<file path="src/rtl/fifo_wptr_full.sv">
// Write-side pointer and full/level logic for an asynchronous FIFO.
// It keeps a binary write pointer, publishes it in Gray code, and flags full/almost-full against the synchronized read pointer.
module fifo_wptr_full #(
  parameter int ADDR_SIZE    = 4,
  parameter int AFULL_THRESH = 12
) (
  input  logic                 clk,
  input  logic                 rst,
  input  logic                 wr_en,
  input  logic [ADDR_SIZE:0]   rd_ptr_gray_sync,
  output logic                 wr_accept,
  output logic [ADDR_SIZE-1:0] wr_addr,
  output logic [ADDR_SIZE:0]   wr_ptr_gray,
  output logic                 full,
  output logic                 almost_full,
  output logic [ADDR_SIZE:0]   fill_level,
  output logic                 overflow
);

  localparam int PW = ADDR_SIZE + 1;
  localparam logic [PW-1:0] AF_TH = PW'(AFULL_THRESH);

  function automatic logic [PW-1:0] bin2gray(input logic [PW-1:0] b);
    return b ^ (b >> 1);
  endfunction

  function automatic logic [PW-1:0] gray2bin(input logic [PW-1:0] g);
    logic [PW-1:0] b;
    b[PW-1] = g[PW-1];
    for (int i = PW - 2; i >= 0; i--) begin
      b[i] = b[i+1] ^ g[i];
    end
    return b;
  endfunction

  logic [PW-1:0] r_wbin;
  logic [PW-1:0] r_wgray;
  logic          r_full;
  logic          r_afull;
  logic [PW-1:0] r_level;
  logic          r_ovf;

  logic [PW-1:0] w_wbin_next;
  logic [PW-1:0] w_wgray_next;
  logic [PW-1:0] w_rbin;
  logic [PW-1:0] w_level_next;
  logic [PW-1:0] w_full_gray;
  logic          w_accept;

  assign w_accept     = wr_en & ~r_full;
  assign w_wbin_next  = r_wbin + {{ADDR_SIZE{1'b0}}, w_accept};
  assign w_wgray_next = bin2gray(w_wbin_next);
  assign w_rbin       = gray2bin(rd_ptr_gray_sync);
  // Modulo subtraction keeps the level correct across pointer wrap.
  assign w_level_next = w_wbin_next - w_rbin;
  // Full in Gray space: top two bits inverted, remainder equal.
  assign w_full_gray  = {~rd_ptr_gray_sync[PW-1:PW-2], rd_ptr_gray_sync[PW-3:0]};

  always_ff @(posedge clk) begin
    if (rst) begin
      r_wbin  <= '0;
      r_wgray <= '0;
      r_full  <= 1'b0;
      r_afull <= 1'b0;
      r_level <= '0;
      r_ovf   <= 1'b0;
    end else begin
      r_wbin  <= w_wbin_next;
      r_wgray <= w_wgray_next;
      r_full  <= (w_wgray_next == w_full_gray);
      r_afull <= (w_level_next >= AF_TH);
      r_level <= w_level_next;
      if (wr_en && r_full) begin
        r_ovf <= 1'b1;
      end
    end
  end

  assign wr_accept   = w_accept;
  assign wr_addr     = r_wbin[ADDR_SIZE-1:0];
  assign wr_ptr_gray = r_wgray;
  assign full        = r_full;
  assign almost_full = r_afull;
  assign fill_level  = r_level;
  assign overflow    = r_ovf;

endmodule

</file>
<file path="config.mk">
export PLATFORM = asap7
export DESIGN_NAME = fifo_wptr_full
export DESIGN_NICKNAME = d
export VERILOG_FILES = /design/src/rtl/fifo_wptr_full.sv
export SDC_FILE = /design/constraint.sdc
export NUM_CORES = 1
export LEC_CHECK = 0
export BUFFER_PORTS_ARGS = -buffer_cell BUFx4_ASAP7_75t_R
export CORE_UTILIZATION = 40
export CORNER = BC
export CTS_CLUSTER_SIZE = 8
export DETAILED_ROUTE_END_ITERATION = 10
export GPL_ROUTABILITY_DRIVEN = 0
export GPL_TIMING_DRIVEN = 0
export HOLD_SLACK_MARGIN = 5.0
export PLACE_DENSITY_LB_ADDON = 0.2
export REMOVE_ABC_BUFFERS = 1
export SLEW_MARGIN = 20
export SYNTH_ARGS = -nofsm -noshare
export SYNTH_HDL_FRONTEND = slang
export SYNTH_SLANG_ARGS = --single-unit
</file>
<file path="constraint.sdc">
# times in ps, capacitances in fF
create_clock -name clk -period 410 [get_ports clk]
set_input_delay 41 -clock clk [delete_from_list [all_inputs] [get_ports clk]]
set_output_delay 41 -clock clk [all_outputs]
set_load 5 [all_outputs]
</file>
==> results of run 1 <==
[cells by family after synthesis]
kind of cell,share of synthesized area [%]
and+or+nand+nor,21.6
buffers and inverters,8.61
xor gates and xnor gates,23.2
DFF,33.3
AOI/OAI and AO/OA,11.1
adders and majority gates,2.25
[sequential cells by signal (all words and copies together), names as in the netlist]
| register | cells |
|---|---|
| wr_ptr_gray | 4 |
| overflow | 1 |
| fill_level | 5 |
| almost_full | 1 |
| r_wbin | 5 |
| full | 1 |
[stage by stage]
stage | setup WS (ps) | cells | hold slack, ps
2_1_floorplan | 112 | 109 | 37.4
3_3_place_gp | 82.2 | 178 | 52.8
3_5_place_dp | 81.1 | 178 | 54.1
4_1_cts | 121 | 182 | 27.1
5_1_grt | 117 | 182 | 26.8
6_report | 121 | 182 | 27.0
[cell type report]
class / count / share of cell area (%)
tap: 44 / 6.74
clock buffer: 4 / 2.37
multi-input combinational: 69 / 45.5
timing repair buffer: 25 / 13.4
inverter: 23 / 5.97
sequential: 17 / 26.0
[synth_stat cells, types with 2 or more instances]
library cell,count
AND2x4,2
XNOR2x1,5
OR2x2,6
AND3x1,2
BUFx2,2
OA31x2,3
NOR2x1,10
DFFHQNx1,17
OA211x2,2
OA21x2,3
XOR2x2,2
XNOR2x2,13
AND2x2,8
INVx1,20
[cell usage in the layout, fill, tap and decap left out, types with 2 or more instances in the layout]
cell type and instances:
AND2x2 8, BUFx2 3, XOR2x2 2, XNOR2x2 13, OA31x2 3, AND3x1 2
AND2x4 2, BUFx4 25, OR2x2 6, INVx1 20, DFFHQNx1 17, OA21x2 3
OA211x2 2, XNOR2x1 5, NOR2x1 10
[per-layer routing]
metal	share of wire [%]	global-route usage (%)	up-vias
M7	0	0	-
M6	0	0	0
M5	4.9	2.23	0
M4	8.8	1.94	13
M3	46	8.25	44
M2	40	8.37	429
M1	-	-	379
[path summary, 6_finish.rpt]
check,startpoint,endpoint,cells after the start
worst min register to register,r_wbin[4]$_SDFF_PP0_,wr_ptr_gray[3]$_SDFF_PP0_,2
worst max-delay path,rd_ptr_gray_sync[4],almost_full$_SDFF_PP0_,13
worst min-delay path,rst,wr_ptr_gray[0]$_SDFF_PP0_,2
worst max register to register,full$_SDFF_PP0_,almost_full$_SDFF_PP0_,11
[power groups by stage]
stage | clock [uW] | sequential [uW] | combinational (uW)
detailed placement | 0 | 78.7 | 83.9
global route | 49.6 | 76.5 | 86.1
finish | 46.9 | 76.1 | 83.1
global placement | 0 | 78.7 | 83.4
CTS | 48.0 | 76.2 | 84.0
floorplan | 0 | 78.5 | 64.8
==> metrics.md, run 1 <==
| Metric | Value |
|---|---|
| CTS Root Buffer Type | BUFx2 |
| Crit path kind | in2reg |
| Power Total | 206 uW |
| Clock sinks | 17 |
| Worst rel slew slack | 86.7% |
| Hold buffers post-CTS | 0 |
| Distinct cell type count of the synthesized netlist | 30 |
| DR DRC count | 0 |
| Clock Power Share | 22.8% |
| Max stage delay on crit path | 31 ps |
| Worst slew pin tran | 42.4 ps |
| Starting Density | 41.5% |
| Worst-path cell chain | BUFx4 -> XOR2x2 -> XNOR2x2 -> XNOR2x2 -> XNOR2x1 -> AND2x4 -> FAx1 -> INVx1 -> OR4x1 -> OA211x2 -> XOR2x1 -> AND2x4 -> AO21x2 |
| Leakage power total | 0.0128 uW |
| Largest net degree at the start of global routing | 11 |
| Max cap viols | 0 |
| Register share of total power | 36.9% |
| Worst setup EP type | register |
| Die area | 65.7 um^2 |
| Hold Crit Class | in2reg |
| Largest area contributor in the synthesized netlist | DFFHQNx1 |
| Final count of negative-setup-slack endpoints | 0 |
| Port bufs | 25 |
| Final min period | 289 ps |
| Post-synth top flop | DFFHQNx1 |
| Final wirelength | 205 um |
| Chip height | 8.10 um |
| Final cycle utilization of the critical path | 70.5% |
| Flops & latches, synth | 17 |
| M2 WL | 81 um |
| M3 routed WL | 94 um |
| R2r setup slk | 149 ps |
| Via count | 865 |
| Site row count | 22 |
| DRT iter0 DRCs | 11 |
| DP Area | 18.6 um^2 |
| Dpl hpwl | 178 um |
| Sw Ratio | 29.8% |
| M4 WL | 18 um |
| Synth Instances | 111 |
| Gate power share | 40.3% |
| Routed WL per cell | 1.13 um |
| Worst-path clk slew | 23 ps |
| Routed vias/inst | 4.75 |
| Internal power | 145 uW |
| Final setup TNS | 0 ps |
| Asr flop ratio synth | 0% |
| Critical path buffer and inverter count | 2 |
| Status | complete, no violations |
| Syn. warnings | 1 |
| Multi-input logic area | 8.66 um^2 |
| Final nets | 148 |
| Switching pwr | 61.5 uW |
| Sequential element share of the synthesized area | 33.3% |
| Synth top area share | 33.3% |
| Maximum achievable frequency | 3460 MHz |
| CTS Buf Count | 3 |
| Global route overflow | 0 |
| Core ar. | 35.9 um^2 |
| Finished Core Util | 53.0% |
| CTS resizes | 0 |
| Clk_skew | 2.54 ps |
| # IOs | 26 |
| Crit-path slowest cell | XNOR2x2 |
| Share of layout cells above drive strength 1 | 55.8% |
| Max clock buf depth | 2 |
| Fillers | 186 |
| Register Area | 4.96 um^2 |
| Final Cell Area | 19.0 um^2 |
| H-tree level count | 1 |
| Top cells by area, synth | DFFHQNx1 33%, XNOR2x2 14%, INVx1 5.9%, NOR2x1 5.9%, XNOR2x1 5.9% |
| Pre-antenna DRT Iters | 4 |
| First-pass GRT wire length | 348 um |
| RSZ-0062 raised after global routing | no |
| Top delay family on crit path | XOR/XNOR gates |
| Syn_area_per_cell | 0.134 um^2 |
| Mapped cell area | 14.9 um^2 |
| Syn-to-layout area delta | 27.8% |
| Crit path DAT | 321 ps |
| Worst-Skew Late Latency | 33 ps |
| CTS tree | done |
| Final Max Slew Viols | 0 |
| Chip Width | 8.10 um |
| Number of global-route vias before repair | 875 |
| Crit Path Max Fanout | 5 |
| Critical path data required time | 442 ps |
| Worst vdd rail ir drop | 2.32 mV |
| Routed Antenna Nets | 0 |
| Antenna cells | 0 |
| Power per cell area | 10800 mW/mm^2 |
| GR Util All Layers | 4.22% |
| Startpoint Class | input pin |
| Final Hold Fails | 0 |
| Postcts setup bufs | 0 |
No activity file was read; power rests on OpenSTA's default activity.
==> inputs of run 2 (changes only) <==
- clock period: 410 -> 260 ps (I/O delays scaled with it)
==> run 2 against run 1 <==
Non-clock buffer count rose by 9. Core utilization is 2.3 points higher. Largest cell class unchanged. Die area unchanged. Cell count rose by 4.9%. Register-to-register slack worse by 140 ps. Critical path depth down 2. Count of clock-buffer cells in the layout stayed put. Sequential cell count stayed put. Highest routed layer unchanged. Wire length is 6.8% higher. Worst hold slack lost 15 ps. Total power up 64%. First-iteration DRC count shrank 18%.
==> metrics.md, run 2 (synthesized netlist as in run 1, its figures left out) <==
| Metric | Value |
|---|---|
| Cell Count, Final, Fillers Out | 191 (+4.9%) |
| Status | complete, no violations |
| FF-to-FF path depth | 11 (unchanged) |
| Final wirelength | 219 um (+6.8%) |
| Final Hold Fails | 0 (unchanged) |
| Final nets | 157 (+6.1%) |
| DR DRC count | 0 (unchanged) |
| Fillers | 183 (-1.6%) |
| Critical path data required time | 293 ps (-150 ps) |
| Worst-path clk slew | 23 ps (about the same) |
| Post-Place Cells | 178 (unchanged) |
| Startpoint Class | register |
| Antenna cells | 0 (unchanged) |
| Hold buffers post-CTS | 0 (unchanged) |
| Final count of negative-setup-slack endpoints | 0 (unchanged) |
| Chip height | 8.10 um (unchanged) |
| R2r setup slk | 5 ps (-143 ps) |
| Dpl hpwl | 178 um (unchanged) |
| Largest net degree at the start of global routing | 11 (unchanged) |
| First-pass GRT wire length | 363 um (+4.3%) |
| Max clock buf depth | 2 (unchanged) |
| Critical R2R Launch | full$_SDFF_PP0_ |
| Leakage power total | 0.0134 uW (+4.7%) |
| Starting Density | 41.5% (unchanged) |
| Global route overflow | 0 (unchanged) |
| Share of layout cells above drive strength 1 | 58.5% (+2.7 points) |
| H-tree level count | 1 (unchanged) |
| Worst setup EP type | register |
| # IOs | 26 (unchanged) |
| Power per cell area | 17100 mW/mm^2 (+58%) |
| Final min period | 255 ps |
| Max cap viols | 0 (unchanged) |
| DRT iter0 DRCs | 9 (-2) |
| Die area | 65.7 um^2 (unchanged) |
| CTS tree | done |
| Routed vias/inst | 4.83 (+1.7%) |
| Maximum achievable frequency | 3930 MHz |
| CTS Buf Count | 3 (unchanged) |
| Pre-antenna DRT Iters | 2 (-2) |
| Crit path to | almost_full$_SDFF_PP0_ |
| Commonest non-fill, non-tap cell in the layout | BUFx4 |
| Syn-to-layout area delta | 33.3% |
| Hold Slack | 11.6 ps (-15.4 ps) |
| CP Launch Point | full$_SDFF_PP0_ |
| Final setup TNS | 0 ps (unchanged) |
| Core ar. | 35.9 um^2 (unchanged) |
| Clock sinks | 17 (unchanged) |
| Routed WL per cell | 1.15 um (+1.8%) |
| Worst slew pin tran | 42.6 ps (+0.132 ps) |
| Crit Path Max Fanout | 5 (unchanged) |
| Worst-Skew Late Latency | 33 ps (about the same) |
| Routed Antenna Nets | 0 (unchanged) |
| Via count | 923 (+6.7%) |
| Most frequent cells in the layout | 23 x BUFx4, 20 x INVx1, 17 x DFFHQNx1, 13 x XNOR2x2, 10 x NOR2x1 |
| Worst vdd rail ir drop | 3.76 mV (+62%) |
| Chip Width | 8.10 um (unchanged) |
| Clk_skew | 2.52 ps (-0.0139 ps) |
| GR Util All Layers | 4.37% (+0.15 points) |
| Final cycle utilization of the critical path | 97.9% |
| Port bufs | 25 (unchanged) |
| Hold Crit Class | in2reg |
| CTS Root Buffer Type | BUFx2 |
| Site row count | 22 (unchanged) |
| Worst rel slew slack | 86.7% (about the same) |
| Number of global-route vias before repair | 897 (+2.5%) |
| Crit path kind | reg2reg |
| Crit path DAT | 287 ps (-34 ps) |
| R2r endpoint | almost_full$_SDFF_PP0_ |
| Final Max Slew Viols | 0 (unchanged) |
-- run 2: cell count changes in the layout (fill, tap and decap cells not counted) --
cell,before,now
BUFx3,0,9
BUFx4,25,23
BUFx4f,0,2
-- run 2: worst min-delay path by stage --
stage,startpoint,to,cells past startpoint
6_report,rst,r_wbin[0]$_SDFF_PP0_,2
5_1_grt,rst,r_wbin[1]$_SDFF_PP0_,2
4_1_cts,rst,r_wbin[0]$_SDFF_PP0_,2
3_5_place_dp,rst,r_wbin[0]$_SDFF_PP0_,2
3_3_place_gp,rst,r_wbin[2]$_SDFF_PP0_,2
2_1_floorplan,rst,wr_ptr_gray[0]$_SDFF_PP0_,1
-- run 2: layout make-up --
| cell class | instances | area, um^2 | share of cell area [%] |
|---|---|---|---|
| clock buffer | 4 | 0.452 | 2.28 |
| inverter | 23 | 1.14 | 5.73 |
| multi-input combinational | 69 | 8.66 | 43.6 |
| sequential | 17 | 4.96 | 25.0 |
| tap | 44 | 1.28 | 6.46 |
| timing repair buffer | 34 | 3.37 | 17.0 |
-- run 2: metal layers --
metal | wire length [um] | GRT usage [%] | vias up
M2 | 85 | 8.82 | 463
M5 | 11 | 2.29 | 0
M6 | 0 | 0 | 0
M7 | 0 | 0 | -
M3 | 104 | 8.54 | 49
M1 | - | - | 398
M4 | 18 | 1.87 | 13
-- run 2: per-stage QoR --
step           utilization [%]  power (uW)  cell area (um^2)  worst slack (ps)
2_1_floorplan                -         226              14.8             -22.7
3_3_place_gp              51.7         256              18.6             -52.8
3_5_place_dp              51.7         256              18.6             -53.9
4_1_cts                   54.0         335              19.4             0.454
5_1_grt                   55.3         349              19.9            -0.387
6_report                  55.3         339              19.9              5.44
-- run 2: critical path: stages, from the launching register on --
cell,delay (ps)
DFFHQNx1,47
NAND2x2,20
INVx6,8
XNOR2x1,22
AND2x4,20
FAx1,21
INVx1,12
OR4x1,23
OA211x2,27
XOR2x1,19
AND2x4,15
AO21x2,17
-- run 2: power breakdown --
group          switching [uW]  internal [uW]
combinational            62.8           82.1
clock                    32.4           41.5
sequential               4.89            115
-- run 2: what timing repair did --
action	4_1_cts	5_1_grt
gates resized for setup	0	2
endpoints found under the setup margin	1	1
pin swaps	4	3
setup buffers	4	5
gates cloned	0	0
==> inputs of run 3 (changes only) <==
- BUFFER_PORTS_ARGS: -buffer_cell BUFx4_ASAP7_75t_R -> -buffer_cell BUFx2_ASAP7_75t_R
==> run 3 against run 2 <==
Maximum frequency down 0.38%. Global-route usage down 0.079 points. Non-clock buffer count down 1. Cell count down 0.52%. First-iteration DRC count down 78%. Critical path depth unchanged. Via count down 4.6%. Largest cell class unchanged. Highest routed layer unchanged.
==> metrics.md, run 3 (synthesized netlist as in run 1, its figures left out) <==
| Metric | Value |
|---|---|
| First-pass GRT wire length | 352 um (-3.0%) |
| Clock sinks | 17 (unchanged) |
| CTS Root Buffer Type | BUFx2 |
| DP Area | 17.9 um^2 (-3.9%) |
| Worst-Skew Late Latency | 33 ps (about the same) |
| M3 routed WL | 96 um (-7.7%) |
| Final nets | 156 (-0.64%) |
| Share of layout cells above drive strength 1 | 58.2% (-0.28 points) |
| DR DRC count | 0 (unchanged) |
| Final Hold Fails | 0 (unchanged) |
| Critical R2R Launch | full$_SDFF_PP0_ |
| R2r setup slk | 4 ps (about the same) |
| Internal power | 208 uW (-13%) |
| Final setup TNS | 0 ps (unchanged) |
| Hold path depth | 2 (unchanged) |
| Dpl hpwl | 176 um (-1.2%) |
| H-tree level count | 1 (unchanged) |
| Via count | 881 (-4.6%) |
| Max clock buf depth | 2 (unchanged) |
| Port bufs | 25 (unchanged) |
| Switching pwr | 98.3 uW (-1.9%) |
| Clk_skew | 2.49 ps (-0.0374 ps) |
| Power per cell area | 16200 mW/mm^2 (-5.0%) |
| Starting Density | 41.5% (unchanged) |
| DRT iter0 DRCs | 2 (-7) |
| GR Util All Layers | 4.29% (-0.079 points) |
| M4 WL | 17 um (-5.6%) |
| Worst-path clk slew | 22 ps (about the same) |
| Final worst setup slack | 4.48 ps (-0.962 ps) |
| FF-to-FF path depth | 11 (unchanged) |
| Routed Antenna Nets | 0 (unchanged) |
| Clock Power Share | 17.0% (-4.8 points) |
| Gate power share | 43.7% (+0.9 points) |
| Final Cell Area | 18.9 um^2 (-4.9%) |
| Final count of negative-setup-slack endpoints | 0 (unchanged) |
| Final wirelength | 212 um (-3.2%) |
| Worst slew pin tran | 43.2 ps (+0.621 ps) |
| Hold path startpoint | rst |
| Site row count | 22 (unchanged) |
| # IOs | 26 (unchanged) |
| Largest net degree at the start of global routing | 10 (-1) |
| Finished Core Util | 52.6% (-2.7 points) |
| Status | complete, no violations |
| Syn-to-layout area delta | 26.7% |
| Final min period | 256 ps (+0.962 ps) |
| Hold Crit Class | in2reg |
| Chip height | 8.10 um (unchanged) |
| Final Max Slew Viols | 0 (unchanged) |
| Worst rel slew slack | 86.5% (-0.19 points) |
| Worst slack, placed | -50.2 ps (+3.74 ps) |
| Chip Width | 8.10 um (unchanged) |
| Register share of total power | 39.2% (+3.8 points) |
| M2 WL | 83 um (-2.4%) |
| Startpoint Class | register |
| Antenna cells | 0 (unchanged) |
| Pre-antenna DRT Iters | 3 (+1) |
| Post-Place Cells | 178 (unchanged) |
| Core ar. | 35.9 um^2 (unchanged) |
| R2r endpoint | almost_full$_SDFF_PP0_ |
| Crit path DAT | 288 ps (about the same) |
| Cell Count, Final, Fillers Out | 190 (-0.52%) |
| Routed vias/inst | 4.64 (-4.0%) |
| Max cap viols | 0 (unchanged) |
| Crit path kind | reg2reg |
| CP Launch Point | full$_SDFF_PP0_ |
| Die area | 65.7 um^2 (unchanged) |
| Crit Path Max Fanout | 5 (unchanged) |
| Global route overflow | 0 (unchanged) |
| Hold EP | r_wbin[0]$_SDFF_PP0_ |
| Final cycle utilization of the critical path | 98.3% (+0.37 points) |
| Critical path data required time | 293 ps (about the same) |
| Sw Ratio | 32.1% (+2.6 points) |
| Worst vdd rail ir drop | 3.75 mV (-0.32%) |
| Routed WL per cell | 1.12 um (-2.7%) |
| Worst setup EP type | register |
| Most frequent cells in the layout | 27 x BUFx2, 20 x INVx1, 17 x DFFHQNx1, 13 x XNOR2x2 |
| CTS tree | done |
| Commonest non-fill, non-tap cell in the layout | BUFx2 |
| CTS Buf Count | 3 (unchanged) |
| Maximum achievable frequency | 3910 MHz (-0.38%) |
| Leakage power total | 0.0124 uW (-7.7%) |
| Number of global-route vias before repair | 865 (-3.6%) |
| RSZ-0062 raised after global routing | yes |
## run 3: changes by cell type in the layout (fill, tap and decap cells not counted), sizes merged
| cell | change |
|---|---|
| BUF | -1 |
## run 3: power groups by stage
| stage | clock, uW | sequential, uW | combinational, uW |
|---|---|---|---|
| after CTS | 52.9 | 120 | 129 |
| after global routing | 55.8 | 121 | 139 |
| final | 52.1 | 120 | 134 |
| after detailed placement | 0 | 124 | 123 |
| after floorplan | 0 | 124 | 102 |
| after global placement | 0 | 124 | 123 |
## run 3: through the flow
step | total power (uW) | hold slack [ps]
after floorplan | 226 | 22.4
after global placement | 247 | 52.8
after detailed placement | 248 | 53.3
after CTS | 302 | 15.7
after global routing | 316 | 15.3
final | 306 | 14.7
## run 3: critical path, cell delays in order (launching register included)
cell	delay (ps)
DFFHQNx1	46
NAND2x2	21
INVx6	8
XNOR2x1	22
AND2x4	21
FAx1	21
INVx1	12
OR4x1	23
OA211x2	27
XOR2x1	19
AND2x4	15
AO21x2	17
## run 3: layout make-up
cell class | count | area, um^2
Timing Repair Buffer | 33 | 2.55
Multi-Input combinational cell | 69 | 8.66
Sequential cell | 17 | 4.96
Inverter | 23 | 1.14
Fill cell | 198 | 17.0
Tap cell | 44 | 1.28
Clock buffer | 4 | 0.292
## run 3: timing repair
action	in CTS	in global routing
hold buffers	0	0
setup buffers	3	5
setup endpoints to repair	1	1
endpoints found under the hold margin	0	0
pin swaps	4	4
resized for setup	0	2
## run 3: worst max path at each step
stage | to | slack (ps) | depth (start not counted)
floorplan | almost_full$_SDFF_PP0_ | -23 | 12
global placement | almost_full$_SDFF_PP0_ | -50 | 13
detailed placement | almost_full$_SDFF_PP0_ | -50 | 13
CTS | almost_full$_SDFF_PP0_ | 1 | 11
global route | almost_full$_SDFF_PP0_ | -3 | 11
finish | almost_full$_SDFF_PP0_ | 4 | 11
## run 3: metal layers
layer	vias to the layer above	share of wire (%)	GRT usage [%]
M7	-	0	0
M6	0	0	0
M5	0	6.6	2.69
M4	16	8.0	2.00
M3	35	45	7.87
M2	436	39	8.74
M1	394	-	-
